--- config.mk ---
export PLATFORM = ihp-sg13g2
export DESIGN_NAME = conv_bank_loader
export DESIGN_NICKNAME = d
export VERILOG_FILES = /design/src/rtl/conv_bank_loader.sv
export SDC_FILE = /design/constraint.sdc
export NUM_CORES = 1
export LEC_CHECK = 0
export BUFFER_PORTS_ARGS = -buffer_cell sg13g2_buf_4
export CORE_AREA = 22 22 141 144
export DETAILED_ROUTE_END_ITERATION = 10
export DIE_AREA = 0 0 163 166
export PLACE_DENSITY = 0.42
export SLEW_MARGIN = 20
export SYNTH_ARGS = -nofsm -noshare
export SYNTH_HDL_FRONTEND = slang
export SYNTH_SLANG_ARGS = --single-unit
--- constraint.sdc ---
create_clock -name clk -period 2.3 [get_ports clk]
set_input_delay 0.69 -clock clk [delete_from_list [all_inputs] [get_ports clk]]
set_output_delay 0.69 -clock clk [all_outputs]
set_load 0.005 [all_outputs]
--- src/rtl/conv_bank_loader.sv ---
// conv_bank_loader
// Sequences one layer load of the convolution parameter bank. After a start
// command it takes 32-bit words from an upstream valid/ready stream and
// forwards them in the order M0 (M0_WORDS words), CN (1 word), K (kw words).
// Each forwarded word carries a one-hot load enable for the matching bank
// register.
//
// Ports:
//   clk        clock
//   rst_n      asynchronous active-low reset
//   i_start    load command pulse, only sampled in IDLE
//   i_k_words  kernel word count for this load, sampled with i_start
//   i_flush    synchronous abort back to IDLE, has priority over everything
//   i_s_valid  upstream word valid
//   i_s_data   upstream word
//   o_s_ready  loader accepts a word (any load state)
//   o_enb_M0   bank M0 shift enable
//   o_enb_CN   bank CN load enable
//   o_enb_K    bank K shift enable
//   o_data     word presented to the bank
//   o_busy     load in progress
//   o_done     one-cycle pulse together with the final enable
module conv_bank_loader #(
  parameter int WORD_WIDTH  = 32,
  parameter int M0_WORDS    = 2,
  parameter int K_WORDS_MAX = 3,
  parameter int KW_WIDTH    = 2
) (
  input  logic                  clk,
  input  logic                  rst_n,
  input  logic                  i_start,
  input  logic [KW_WIDTH-1:0]   i_k_words,
  input  logic                  i_flush,
  input  logic                  i_s_valid,
  input  logic [WORD_WIDTH-1:0] i_s_data,
  output logic                  o_s_ready,
  output logic                  o_enb_M0,
  output logic                  o_enb_CN,
  output logic                  o_enb_K,
  output logic [WORD_WIDTH-1:0] o_data,
  output logic                  o_busy,
  output logic                  o_done
);

  // The counter has to reach M0_WORDS-1 in LD_M0 and kw-1 in LD_K.
  localparam int M0_CW = $clog2(M0_WORDS + 1);
  localparam int CNT_W = (KW_WIDTH > M0_CW) ? KW_WIDTH : M0_CW;
  localparam logic [CNT_W-1:0] M0_LAST = CNT_W'(M0_WORDS - 1);

  typedef enum logic [1:0] {
    IDLE  = 2'd0,
    LD_M0 = 2'd1,
    LD_CN = 2'd2,
    LD_K  = 2'd3
  } state_t;

  state_t                  state_reg, state_next;
  logic [CNT_W-1:0]        cnt_reg, cnt_next;
  logic [KW_WIDTH-1:0]     kw_reg, kw_next;
  logic [KW_WIDTH-1:0]     kw_clamp;
  logic [CNT_W-1:0]        kw_last;
  logic                    beat;
  logic                    take;
  logic                    last_beat;
  logic                    enb_m0_next, enb_cn_next, enb_k_next;
  logic                    enb_m0_reg, enb_cn_reg, enb_k_reg;
  logic                    done_reg;
  logic [WORD_WIDTH-1:0]   data_reg;

  // Ready is a pure function of state so the upstream sees it without delay.
  assign o_s_ready = (state_reg != IDLE);
  assign beat      = i_s_valid & o_s_ready;
  // A beat that coincides with a flush is dropped entirely.
  assign take      = beat & ~i_flush;

  assign kw_clamp = (int'(i_k_words) > K_WORDS_MAX) ? KW_WIDTH'(K_WORDS_MAX) : i_k_words;
  // Only used in LD_K, where kw_reg is known to be non-zero.
  assign kw_last  = CNT_W'(kw_reg) - CNT_W'(1);

  always_comb begin
    state_next  = state_reg;
    cnt_next    = cnt_reg;
    kw_next     = kw_reg;
    last_beat   = 1'b0;
    enb_m0_next = 1'b0;
    enb_cn_next = 1'b0;
    enb_k_next  = 1'b0;

    case (state_reg)
      IDLE: begin
        if (i_start) begin
          kw_next    = kw_clamp;
          cnt_next   = '0;
          state_next = LD_M0;
        end
      end
      LD_M0: begin
        enb_m0_next = take;
        if (beat) begin
          if (cnt_reg == M0_LAST) begin
            cnt_next   = '0;
            state_next = LD_CN;
          end else begin
            cnt_next = cnt_reg + CNT_W'(1);
          end
        end
      end
      LD_CN: begin
        enb_cn_next = take;
        if (beat) begin
          cnt_next = '0;
          if (kw_reg != '0) begin
            state_next = LD_K;
          end else begin
            state_next = IDLE;
            last_beat  = 1'b1;
          end
        end
      end
      LD_K: begin
        enb_k_next = take;
        if (beat) begin
          if (cnt_reg == kw_last) begin
            cnt_next   = '0;
            state_next = IDLE;
            last_beat  = 1'b1;
          end else begin
            cnt_next = cnt_reg + CNT_W'(1);
          end
        end
      end
      default: begin
        state_next = IDLE;
        cnt_next   = '0;
      end
    endcase

    if (i_flush) begin
      state_next = IDLE;
      cnt_next   = '0;
      last_beat  = 1'b0;
    end
  end

  always_ff @(posedge clk or negedge rst_n) begin
    if (!rst_n) begin
      state_reg <= IDLE;
      cnt_reg   <= '0;
      kw_reg    <= '0;
    end else begin
      state_reg <= state_next;
      cnt_reg   <= cnt_next;
      kw_reg    <= kw_next;
    end
  end

  // Bank-side outputs are registered: a beat in cycle T shows up in T+1.
  always_ff @(posedge clk or negedge rst_n) begin
    if (!rst_n) begin
      enb_m0_reg <= 1'b0;
      enb_cn_reg <= 1'b0;
      enb_k_reg  <= 1'b0;
      done_reg   <= 1'b0;
      data_reg   <= '0;
    end else begin
      enb_m0_reg <= enb_m0_next;
      enb_cn_reg <= enb_cn_next;
      enb_k_reg  <= enb_k_next;
      done_reg   <= last_beat;
      if (take) begin
        data_reg <= i_s_data;
      end
    end
  end

  assign o_enb_M0 = enb_m0_reg;
  assign o_enb_CN = enb_cn_reg;
  assign o_enb_K  = enb_k_reg;
  assign o_data   = data_reg;
  assign o_done   = done_reg;
  // State is itself a register, so busy is registered and drops together
  // with the final enable.
  assign o_busy   = (state_reg != IDLE);

endmodule

# ---- Yosys cells after proc, flatten, opt, wreduce, memory -nomap -nowiden
# Cells that the tools add are included.
dict set report word_totals {
  n_memories 0
  ram_bits 0
  inputBits 39
  latchBits 0
  out_inout_bits 38
  reg_bits 42
  wordCells 56
  romBits 0
}
dict set report op_classes {
  n_mux 26
  eq_ne 11
  multipliers 0
  shifts 0
  order_cmp 0
  n_reduce_logical 6
  bitwise 3
  n_div 0
  n_addsub 2
}
# cell count
set op_table {}
lappend op_table {{$mux 2} 15}
lappend op_table {{$ne 3x3->1 const B} 6}
lappend op_table {{$pmux 2 s4} 2}
lappend op_table {{$mux 1} 8}
lappend op_table {{$reduce_and 6->1} 1}
lappend op_table {{$eq 2x1->1 const B} 2}
lappend op_table {{$eq 2x2->1 const B} 2}
lappend op_table {{$reduce_and 4->1} 1}
lappend op_table {{$reduce_bool 2->1} 2}
lappend op_table {{$add 2x1->2 const B} 1}
lappend op_table {{$and 1x1->1} 2}
lappend op_table {{$eq 2x2->1} 1}
lappend op_table {{$logic_not 2->1} 1}
lappend op_table {{$pmux 1 s2} 1}
lappend op_table {{$reduce_and 2->1} 1}
lappend op_table {{$sub 2x1->2 const B} 1}
lappend op_table {{$not 1->1} 1}

# ---- Longest topological paths before layout
# Gate-level depths: netlist of the first run.
dict set report logic_depth {
  word_depth 6
  mapped_depth 5
  mapped_depth_nobuf 4
}

# ---- Worst setup path after synthesis of the first run
# No wires, ideal clock.
dict set report synth_path {
  kind {input port to flip-flop}
  from {in i_flush}
  to {reg data_reg[0] (netlist: o_data[0])}
  path_buffers 2
  slack_ps 933
  stages 4
  t_arrival_ps 1245
  setup_time_ps 122
  required_ps 2178
  path_cell_list {buf_2 nor2_2 buf_8 mux2_1}
}
dict set report synth_between {
  elab_chain_len 2
}
# element line_no
set synth_lines {}
lappend synth_lines {{start: declaration} 33} ;# input logic i_flush,
lappend synth_lines {{$not 1->1} 74} ;# assign take = beat & ~i_flush;
lappend synth_lines {{$and 1x1->1} 74}
lappend synth_lines {{end signal: assignment} 171} ;# data_reg <= i_s_data;
lappend synth_lines {{end: declaration} 68} ;# logic [WORD_WIDTH-1:0] data_reg;
# No other way between the ends.
# A chain may end at the register's enable or synchronous reset.

# ---- Worst setup path after layout of the first run
dict set report layout_path {
  from {in i_s_valid}
  to {reg data_reg[29] (netlist: o_data[29])}
}
dict set report layout_between {
  elab_chain_len 2
}
# element line_no
set layout_lines {}
lappend layout_lines {{start: declaration} 34} ;# input logic i_s_valid,
lappend layout_lines {{$and 1x1->1} 72} ;# assign beat = i_s_valid & o_s_ready;
lappend layout_lines {{$and 1x1->1} 74}
# No other way between the ends.

==> results of run 1 <==
-- cell usage after synthesis (all sizes together) --
master,instances
xnor2,1
a221oi,2
nor3,2
a22oi,2
nand4,1
o21ai,5
or2,1
and2,3
dfrbpq,42
nand2,4
nand2b,1
and3,2
nor2b,4
nor4,3
buf,5
a21o,3
inv,4
mux2,34
nor2,4
nand3,1
-- layout by cell type (no fill, tap or decap) --
| cell type | instances |
|---|---|
| mux2_2 | 3 |
| nand2b_1 | 1 |
| inv_1 | 10 |
| buf_2 | 1 |
| xnor2_1 | 1 |
| nand2_1 | 3 |
| nor2b_1 | 4 |
| nor2_1 | 3 |
| nand3_1 | 1 |
| o21ai_1 | 5 |
| nor4_1 | 3 |
| nor2_2 | 1 |
| nand4_1 | 1 |
| nor3_1 | 2 |
| dfrbpq_1 | 42 |
| and3_1 | 2 |
| a221oi_1 | 2 |
| a22oi_1 | 2 |
| buf_1 | 11 |
| and2_1 | 3 |
| or2_2 | 1 |
| a21o_1 | 3 |
| buf_4 | 86 |
| mux2_1 | 31 |
| nand2_2 | 1 |
-- final cells by class --
| type | count | area, µm² |
|---|---|---|
| sequential | 42 | 2060 |
| multi-input combinational | 73 | 1020 |
| clock inverter | 6 | 32.7 |
| clock buffer | 9 | 131 |
| inverter | 4 | 21.8 |
| fill | 954 | 9880 |
| timing repair buffer | 89 | 1210 |
-- layer usage --
layer	part of all wire, %	track usage [%]	routed length (µm)
Metal2	47	7.73	3360
Metal3	53	6.76	3760
Metal4	0.084	0	6
Metal5	0	0	0
-- stage by stage --
step,hold WS [ps],setup WS (ps)
6_report,321,816
5_1_grt,332,756
4_1_cts,326,788
3_5_place_dp,312,541
3_3_place_gp,312,567
2_1_floorplan,295,933
-- worst reg2reg max path, stage delays in order (launching register included) --
cell and delay [ps]:
dfrbpq_1 260, or2_2 150, nand2_2 70, nor2_2 160
buf_4 170, buf_1 220, mux2_1 210
-- report_power, final --
part	switching (mW)	internal [mW]
clock network	0.172	0.152
registers	0.0587	1.18
logic	0.114	0.264
-- worst paths after layout --
path,startpoint,end,slack [ps],depth (start not counted)
max,i_s_valid,o_data[29],820,6
min,o_data[18],o_data[18],320,1
max reg2reg,state_reg[0],o_data[29],940,6
min reg2reg,o_data[18],o_data[18],320,1
max in group asynchronous,rst_n,o_data[5],1120,3
min in group asynchronous,rst_n,o_data[11],670,1
-- logic make-up after synthesis --
logic type	share of synthesized area [%]
flops	64.7
buf+inv	3.42
xor+xnor	0.456
mux	19.6
simple gates	7.70
compound gates	4.22
==> impl_metrics.json, run 1 <==
{
  "grt_pass1_wl_mm": 10.4,
  "cap_violations": 0,
  "period_share_pct": 64.5,
  "utilization_pct": 31.1,
  "yosysWarnings": 1,
  "rsz0062_at_grt": "false",
  "min_path_type": "reg2reg",
  "maxSlewHeadroom_pct": 90.7,
  "crit_chain": "buf_4 > nand2_2 > nor2_2 > buf_4 > buf_1 > mux2_1",
  "setup_viol": 0,
  "tritoncts": "done",
  "ir_drop_v": 0.00340,
  "vias_per_cell": 5.58,
  "placed_area_um2": 4300,
  "critPathSlowestCell": "buf_1",
  "grt_max_degree": 9,
  "cp_common_cell": "buf_4",
  "ys_ff_latch": 42,
  "fin_crit_ps": 1480,
  "ant_nets": 0,
  "numCtsBuffers": 9,
  "cts_resized": 0,
  "h-tree-depth": 3,
  "fin_skew_ps": 4.11,
  "path_buf_inv": 3,
  "rows": 32,
  "routed_wirelength_mm": 7.13,
  "hold_viol": 0,
  "critPathKind": "in2reg",
  "clock_latency_ps": 230,
  "layoutNonFillerInstCount": 223,
  "synthDistinctLibCells": 25,
  "clk_path_buf_depth": 2,
  "p_per_area_nw_per_um2": 436,
  "area_growth_syn_to_layout_pct": 40.3,
  "largest_register_ffs": 32,
  "drive_gt1_share_pct": 41.7,
  "p_leak_nw": 646,
  "synth.yosys.seq_area_share_pct": 64.7,
  "synth_area_leaders": "dfrbpq_1 (65%), mux2_1 (18%), buf_8 (2.2%)",
  "place_inst": 208,
  "path_clk_slew_ps": 40,
  "core_area_um2": 14300,
  "tns_ps": 0,
  "place.port_buffers": 76,
  "critical_path_peak_fanout": 8,
  "tapcell.inserted": 0,
  "required_ps": 2410,
  "n_antenna_cell": 0,
  "ioPinCount": 77,
  "worstPathArrival_ps": 1600,
  "die_y_um": 166,
  "overflow": 0,
  "design_area_um2": 4470,
  "power_mw": 1.94,
  "slowest_delay_ps": 220,
  "die_w_um": 163,
  "yosysTopAreaCell": "dfrbpq_1",
  "fmax_mhz": 674,
  "start_kind": "input pin",
  "globalRouteTotalUtil_pct": 3.60,
  "status": "finished clean",
  "postSynthAreaPerCell_um2": 25.7,
  "clock_sinks": 42,
  "nets": 258,
  "place_hpwl_mm": 5.82,
  "netlist_instances": 124,
  "dr.pass1.iters": 3,
  "grt_pass1_vias": 1408,
  "wl_per_cell_um": 32.0,
  "worstMarginPinSlew_ps": 233,
  "root_buffer": "buf_4",
  "synth_top_area_share_pct": 64.7,
  "cts.hold.buffers_added": 0,
  "finalMaxSlewViolations": 0,
  "antenna_found_initial": 0,
  "drtIter0Drc": 28,
  "drv_fanout": 0,
  "initial_core_util_pct": 22.2,
  "postCtsSetupBuffers": 0,
  "place_congestion": 0.544,
  "drc": 0,
  "num_vias": 1245,
  "netlist_area_um2": 3180,
  "die_area_um2": 27100,
  "critPathTopFamily": "buffers and inverters",
  "cp-end-kind": "flop",
  "syn_nets": 163
}
Power figures use the tool's default switching activity.
==> run 2, diff against run 1 <==
==> constraint.sdc (replaced) <==
create_clock -name clk -period 1.5 [get_ports clk]
set_input_delay 0.45 -clock clk [delete_from_list [all_inputs] [get_ports clk]]
set_output_delay 0.45 -clock clk [all_outputs]
set_load 0.005 [all_outputs]
==> impl_metrics.json, run 2 (synthesized netlist as in run 1, its figures left out) <==
{
  "finalMaxSlewViolations": 0,
  "final_cell_mix": "buf_4 (85), dfrbpq_1 (42), mux2_1 (31), inv_1 (10), buf_1 (10)",
  "ioPinCount": 77,
  "tritoncts": "done",
  "pwr-share-clk_pct": 16.7,
  "drive_gt1_share_pct": 42.4,
  "critPathKind": "reg2out",
  "rows": 32,
  "vias_per_cell": 5.47,
  "crit_chain": "or2_2 > buf_4",
  "postCtsSetupBuffers": 0,
  "die_y_um": 166,
  "p_per_area_nw_per_um2": 665,
  "place_congestion": 0.544,
  "placed_area_um2": 4320,
  "grt_max_degree": 9,
  "utilization_pct": 31.3,
  "p_int_mw": 2.45,
  "hold_viol": 0,
  "die_area_um2": 27100,
  "fin_skew_ps": 6.61,
  "drc": 0,
  "maxSlewHeadroom_pct": 90.6,
  "swShare_pct": 17.7,
  "p_leak_nw": 650,
  "clk_path_buf_depth": 2,
  "worstMarginPinSlew_ps": 237,
  "dr.pass1.iters": 4,
  "drtIter0Drc": 37,
  "clock_sinks": 42,
  "required_ps": 1050,
  "drv_fanout": 0,
  "p_sw_mw": 0.528,
  "slowest_delay_ps": 230,
  "tapcell.inserted": 0,
  "die_w_um": 163,
  "tns_ps": 0,
  "antenna_found_initial": 0,
  "h-tree-depth": 3,
  "rsz0062_at_grt": "false",
  "critical_path_peak_fanout": 7,
  "cap_violations": 0,
  "cts.hold.buffers_added": 0,
  "n_antenna_cell": 0,
  "worstPathArrival_ps": 730,
  "clock_latency_ps": 240,
  "grt_pass1_vias": 1388,
  "cp-end-kind": "output pin",
  "largest_register_ffs": 32,
  "grt_pass1_wl_mm": 10.3,
  "globalRouteTotalUtil_pct": 3.66,
  "place.port_buffers": 76,
  "fmax_mhz": 847,
  "numCtsBuffers": 9,
  "start_kind": "flop",
  "place_hpwl_mm": 5.83,
  "nets": 259,
  "core_area_um2": 14300,
  "ir_drop_v": 0.00654,
  "min_path_type": "reg2reg",
  "cts_resized": 0,
  "critPathSlowestCell": "dfrbpq_1",
  "layout_commonest_cell": "buf_4",
  "status": "finished clean",
  "path_clk_slew_ps": 40,
  "design_area_um2": 4490,
  "area_growth_syn_to_layout_pct": 40.9,
  "overflow": 0,
  "comb_power_share_pct": 19.4,
  "routed_wirelength_mm": 7.10,
  "setup_viol": 0,
  "ant_nets": 0,
  "period_share_pct": 78.7,
  "seqPwrFrac_pct": 63.9,
  "num_vias": 1226,
  "fin_crit_ps": 1180,
  "initial_core_util_pct": 22.2,
  "root_buffer": "buf_4",
  "wl_per_cell_um": 31.7
}
## run 2: cell count changes in the layout (fill, tap and decap cells not counted)
cell and change:
buf_4 -1, buf_2 +2, buf_1 -1, buf_8 +1
## run 2: area by class of cell
class | instances | area (µm²)
clock buffer | 9 | 131
clock inverter | 6 | 32.7
fill | 928 | 9860
inverter | 4 | 21.8
multi-input combinational | 73 | 1020
sequential | 42 | 2060
timing repair buffer | 90 | 1230
## run 2: worst paths after layout
path	slack, ps	start	endpoint	depth (start not counted)
worst max-delay path	320	state_reg[0]	o_busy	2
worst min-delay path	320	o_data[15]	o_data[15]	1
worst max register to register	400	state_reg[0]	o_data[14]	6
worst min register to register	320	o_data[15]	o_data[15]	1
max in group asynchronous	780	rst_n	o_enb_M0	2
min in group asynchronous	410	rst_n	o_data[30]	1
## run 2: per-stage QoR
step / cells / power, mW / worst slack [ps] / hold slack, ps
6_report: 224 / 2.98 / 320 / 322
5_1_grt: 224 / 3.13 / 246 / 338
3_5_place_dp: 209 / 2.52 / 230 / 313
2_1_floorplan: 124 / 2.11 / 373 / 295
4_1_cts: 224 / 3.03 / 302 / 326
3_3_place_gp: 209 / 2.53 / 244 / 313
## run 2: metal layers
| layer | vias to the layer above | routed length (µm) | GRT usage, % |
|---|---|---|---|
| Metal2 | 555 | 3410 | 8.17 |
| Metal1 | 669 | - | - |
| Metal4 | 0 | 5 | 0 |
| Metal3 | 2 | 3680 | 6.60 |
| Metal5 | - | 0 | 0 |
## run 2: critical path: cells and delay by family, from the launching register on
kind	cells	cell delay (ps)
buffers and inverters	1	90
AND/OR/NAND/NOR	1	180
flip-flops	1	230
## run 2: power by group through the flow
| stage | clock (mW) | combinational (mW) | sequential, mW |
|---|---|---|---|
| 6_report | 0.498 | 0.579 | 1.91 |
| 5_1_grt | 0.574 | 0.627 | 1.93 |
| 4_1_cts | 0.521 | 0.596 | 1.91 |
| 3_5_place_dp | 0 | 0.591 | 1.93 |
| 3_3_place_gp | 0 | 0.596 | 1.93 |
| 2_1_floorplan | 0 | 0.199 | 1.91 |
==> run 3, diff against run 2 <==
--- a/config.mk
+++ b/config.mk
@@ -5,6 +5,7 @@
 export SDC_FILE = /design/constraint.sdc
 export NUM_CORES = 1
 export LEC_CHECK = 0
+export ABC_AREA = 1
 export BUFFER_PORTS_ARGS = -buffer_cell sg13g2_buf_4
 export CORE_AREA = 22 22 141 144
 export DETAILED_ROUTE_END_ITERATION = 10
==> constraint.sdc (replaced) <==
create_clock -name clk -period 1.1 [get_ports clk]
set_input_delay 0.33 -clock clk [delete_from_list [all_inputs] [get_ports clk]]
set_output_delay 0.33 -clock clk [all_outputs]
set_load 0.005 [all_outputs]
==> impl_metrics.json, run 3 <==
{
  "num_vias": 1232,
  "wl_per_cell_um": 29.2,
  "p_per_area_nw_per_um2": 1210,
  "ioPinCount": 77,
  "postSynthAreaPerCell_um2": 24.6,
  "grt_pass1_wl_mm": 10.4,
  "synth.yosys.seq_area_share_pct": 64.8,
  "n_antenna_cell": 0,
  "finalMaxSlewViolations": 0,
  "numCtsBuffers": 9,
  "critPathKind": "reg2out",
  "dr_wl_metal4_um": 0,
  "clock_latency_ps": 230,
  "fin_crit_ps": 978,
  "cts.hold.buffers_added": 0,
  "wl_metal2_mm": 3.49,
  "drive_gt1_share_pct": 43.8,
  "min_path_type": "in2reg",
  "reg2reg_to": "cnt_reg[1]",
  "top_layer": "Metal3",
  "hold-path-endpoint": "o_enb_CN",
  "fin_skew_ps": 2.99,
  "ff2ff_setup_slack_ps": 130,
  "ant_nets": 0,
  "layout_setup_ws_ps": 122,
  "ir_drop_v": 0.00875,
  "setup_viol": 0,
  "synthDistinctLibCells": 21,
  "hp-start": "i_flush",
  "tns_ps": 0,
  "drtIter0Drc": 43,
  "r2r_start": "state_reg[1]",
  "yosysMostFrequentCell": "dfrbpq_1",
  "vias_per_cell": 5.24,
  "place_inst": 219,
  "status": "finished clean",
  "netlist_area_um2": 3180,
  "fill_cells": 934,
  "drc": 0,
  "maxSlewHeadroom_pct": 92.5,
  "synth_flop_cell": "dfrbpq_1",
  "netlist_instances": 129,
  "design_area_um2": 4630,
  "clk_path_buf_depth": 2,
  "routed_wirelength_mm": 6.87,
  "pre_cts_slack_ps": 46.8,
  "worstMarginPinSlew_ps": 187,
  "initial_core_util_pct": 22.2,
  "die_y_um": 166,
  "core_area_um2": 14300,
  "rows": 32,
  "tapcell.inserted": 0,
  "root_buffer": "buf_4",
  "die_w_um": 163,
  "area_growth_syn_to_layout_pct": 45.7,
  "rsz0062_at_grt": "false",
  "place_congestion": 0.515,
  "worstPathArrival_ps": 650,
  "synth_area_leaders": "dfrbpq_1 (65%), mux2_1 (18%), buf_8 (2.2%)",
  "nets": 270,
  "antenna_found_initial": 0,
  "layoutNonFillerInstCount": 235,
  "yosysTopAreaCell": "dfrbpq_1",
  "fmax_mhz": 1020,
  "hold_viol": 0,
  "syn_nets": 168,
  "cp-end-kind": "output pin",
  "power_mw": 5.61,
  "period_share_pct": 88.9,
  "tritoncts": "done",
  "largest_register_ffs": 32,
  "grt_max_degree": 9,
  "place.port_buffers": 76,
  "synth_top_area_share_pct": 64.8,
  "die_area_um2": 27100,
  "path_clk_slew_ps": 50,
  "yosysWarnings": 1,
  "layout_commonest_cell": "buf_4",
  "overflow": 0,
  "start_kind": "flop",
  "r2r.worst_path.cells": 8,
  "drv_fanout": 0,
  "placed_area_um2": 4450,
  "grt_pass1_vias": 1425,
  "synth_commonest_cells": "dfrbpq_1 (42), mux2_1 (32), inv_1 (10)",
  "h-tree-depth": 3,
  "cap_violations": 0,
  "clock_sinks": 42,
  "worstHoldPathCells": 2,
  "critical_path_peak_fanout": 6,
  "wl_metal3_mm": 3.38,
  "dr.pass1.iters": 4,
  "p_leak_nw": 643,
  "globalRouteTotalUtil_pct": 3.62,
  "ys_ff_latch": 42,
  "required_ps": 770,
  "final_cell_mix": "buf_4 (86), dfrbpq_1 (41), mux2_1 (32), inv_1 (16), buf_1 (11)",
  "place_hpwl_mm": 5.63
}
## run 3: kinds of logic (layout without fill, tap and decap cells)
family / Yosys count / count (layout) / synth area share, %
flip-flops: 42 / 42 / 64.8
multiplexers: 34 / 34 / 19.5
buffers and inverters: 15 / 121 / 4.63
AND/OR/NAND/NOR: 33 / 33 / 9.31
AO/OA/AOI/OAI: 3 / 3 / 0.857
XOR/XNOR: 2 / 2 / 0.914
## run 3: power breakdown
group / total, mW / internal [mW] / switching [mW]
combinational: 1.68 / 1.17 / 0.509
sequential: 3.25 / 2.99 / 0.264
clock: 0.682 / 0.317 / 0.364
## run 3: metal layers
layer	vias to the layer above	track usage (%)
Metal5	-	0
Metal4	0	0
Metal3	0	6.48
Metal2	555	8.15
Metal1	677	-
## run 3: worst max path at each step
stage	slack (ps)	to	startpoint	cells after the start
2_1_floorplan	160	o_data[0]	i_s_valid	5
3_3_place_gp	50	o_data[7]	i_s_valid	7
3_5_place_dp	50	o_data[5]	i_s_valid	7
4_1_cts	50	o_s_ready	state_reg[1]	3
5_1_grt	50	o_s_ready	state_reg[1]	3
6_report	120	o_s_ready	state_reg[1]	3
## run 3: cell type report
| type | count | area (µm²) | area share [%] |
|---|---|---|---|
| multi-input combinational | 72 | 973 | 21.0 |
| timing repair buffer | 96 | 1380 | 29.8 |
| inverter | 10 | 54.4 | 1.18 |
| clock buffer | 9 | 131 | 2.82 |
| sequential | 42 | 2060 | 44.5 |
| clock inverter | 6 | 32.7 | 0.706 |
## run 3: worst max-delay path: stages, from the launching register on
cell and delay, ps:
dfrbpq_2 230, nor2_2 50, inv_1 50, buf_4 90
## run 3: stage by stage
step,util [%],hold slack (ps)
3_5_place_dp,31.1,312
2_1_floorplan,-,306
3_3_place_gp,31.1,312
5_1_grt,32.3,243
6_report,32.3,274
4_1_cts,32.3,259
## run 3: repair_timing
action                                  in CTS  in global routing
gates resized for setup                      0                  1
endpoints found under the setup margin       2                  2
pin swaps                                    1                  0
setup buffers                                1                  0
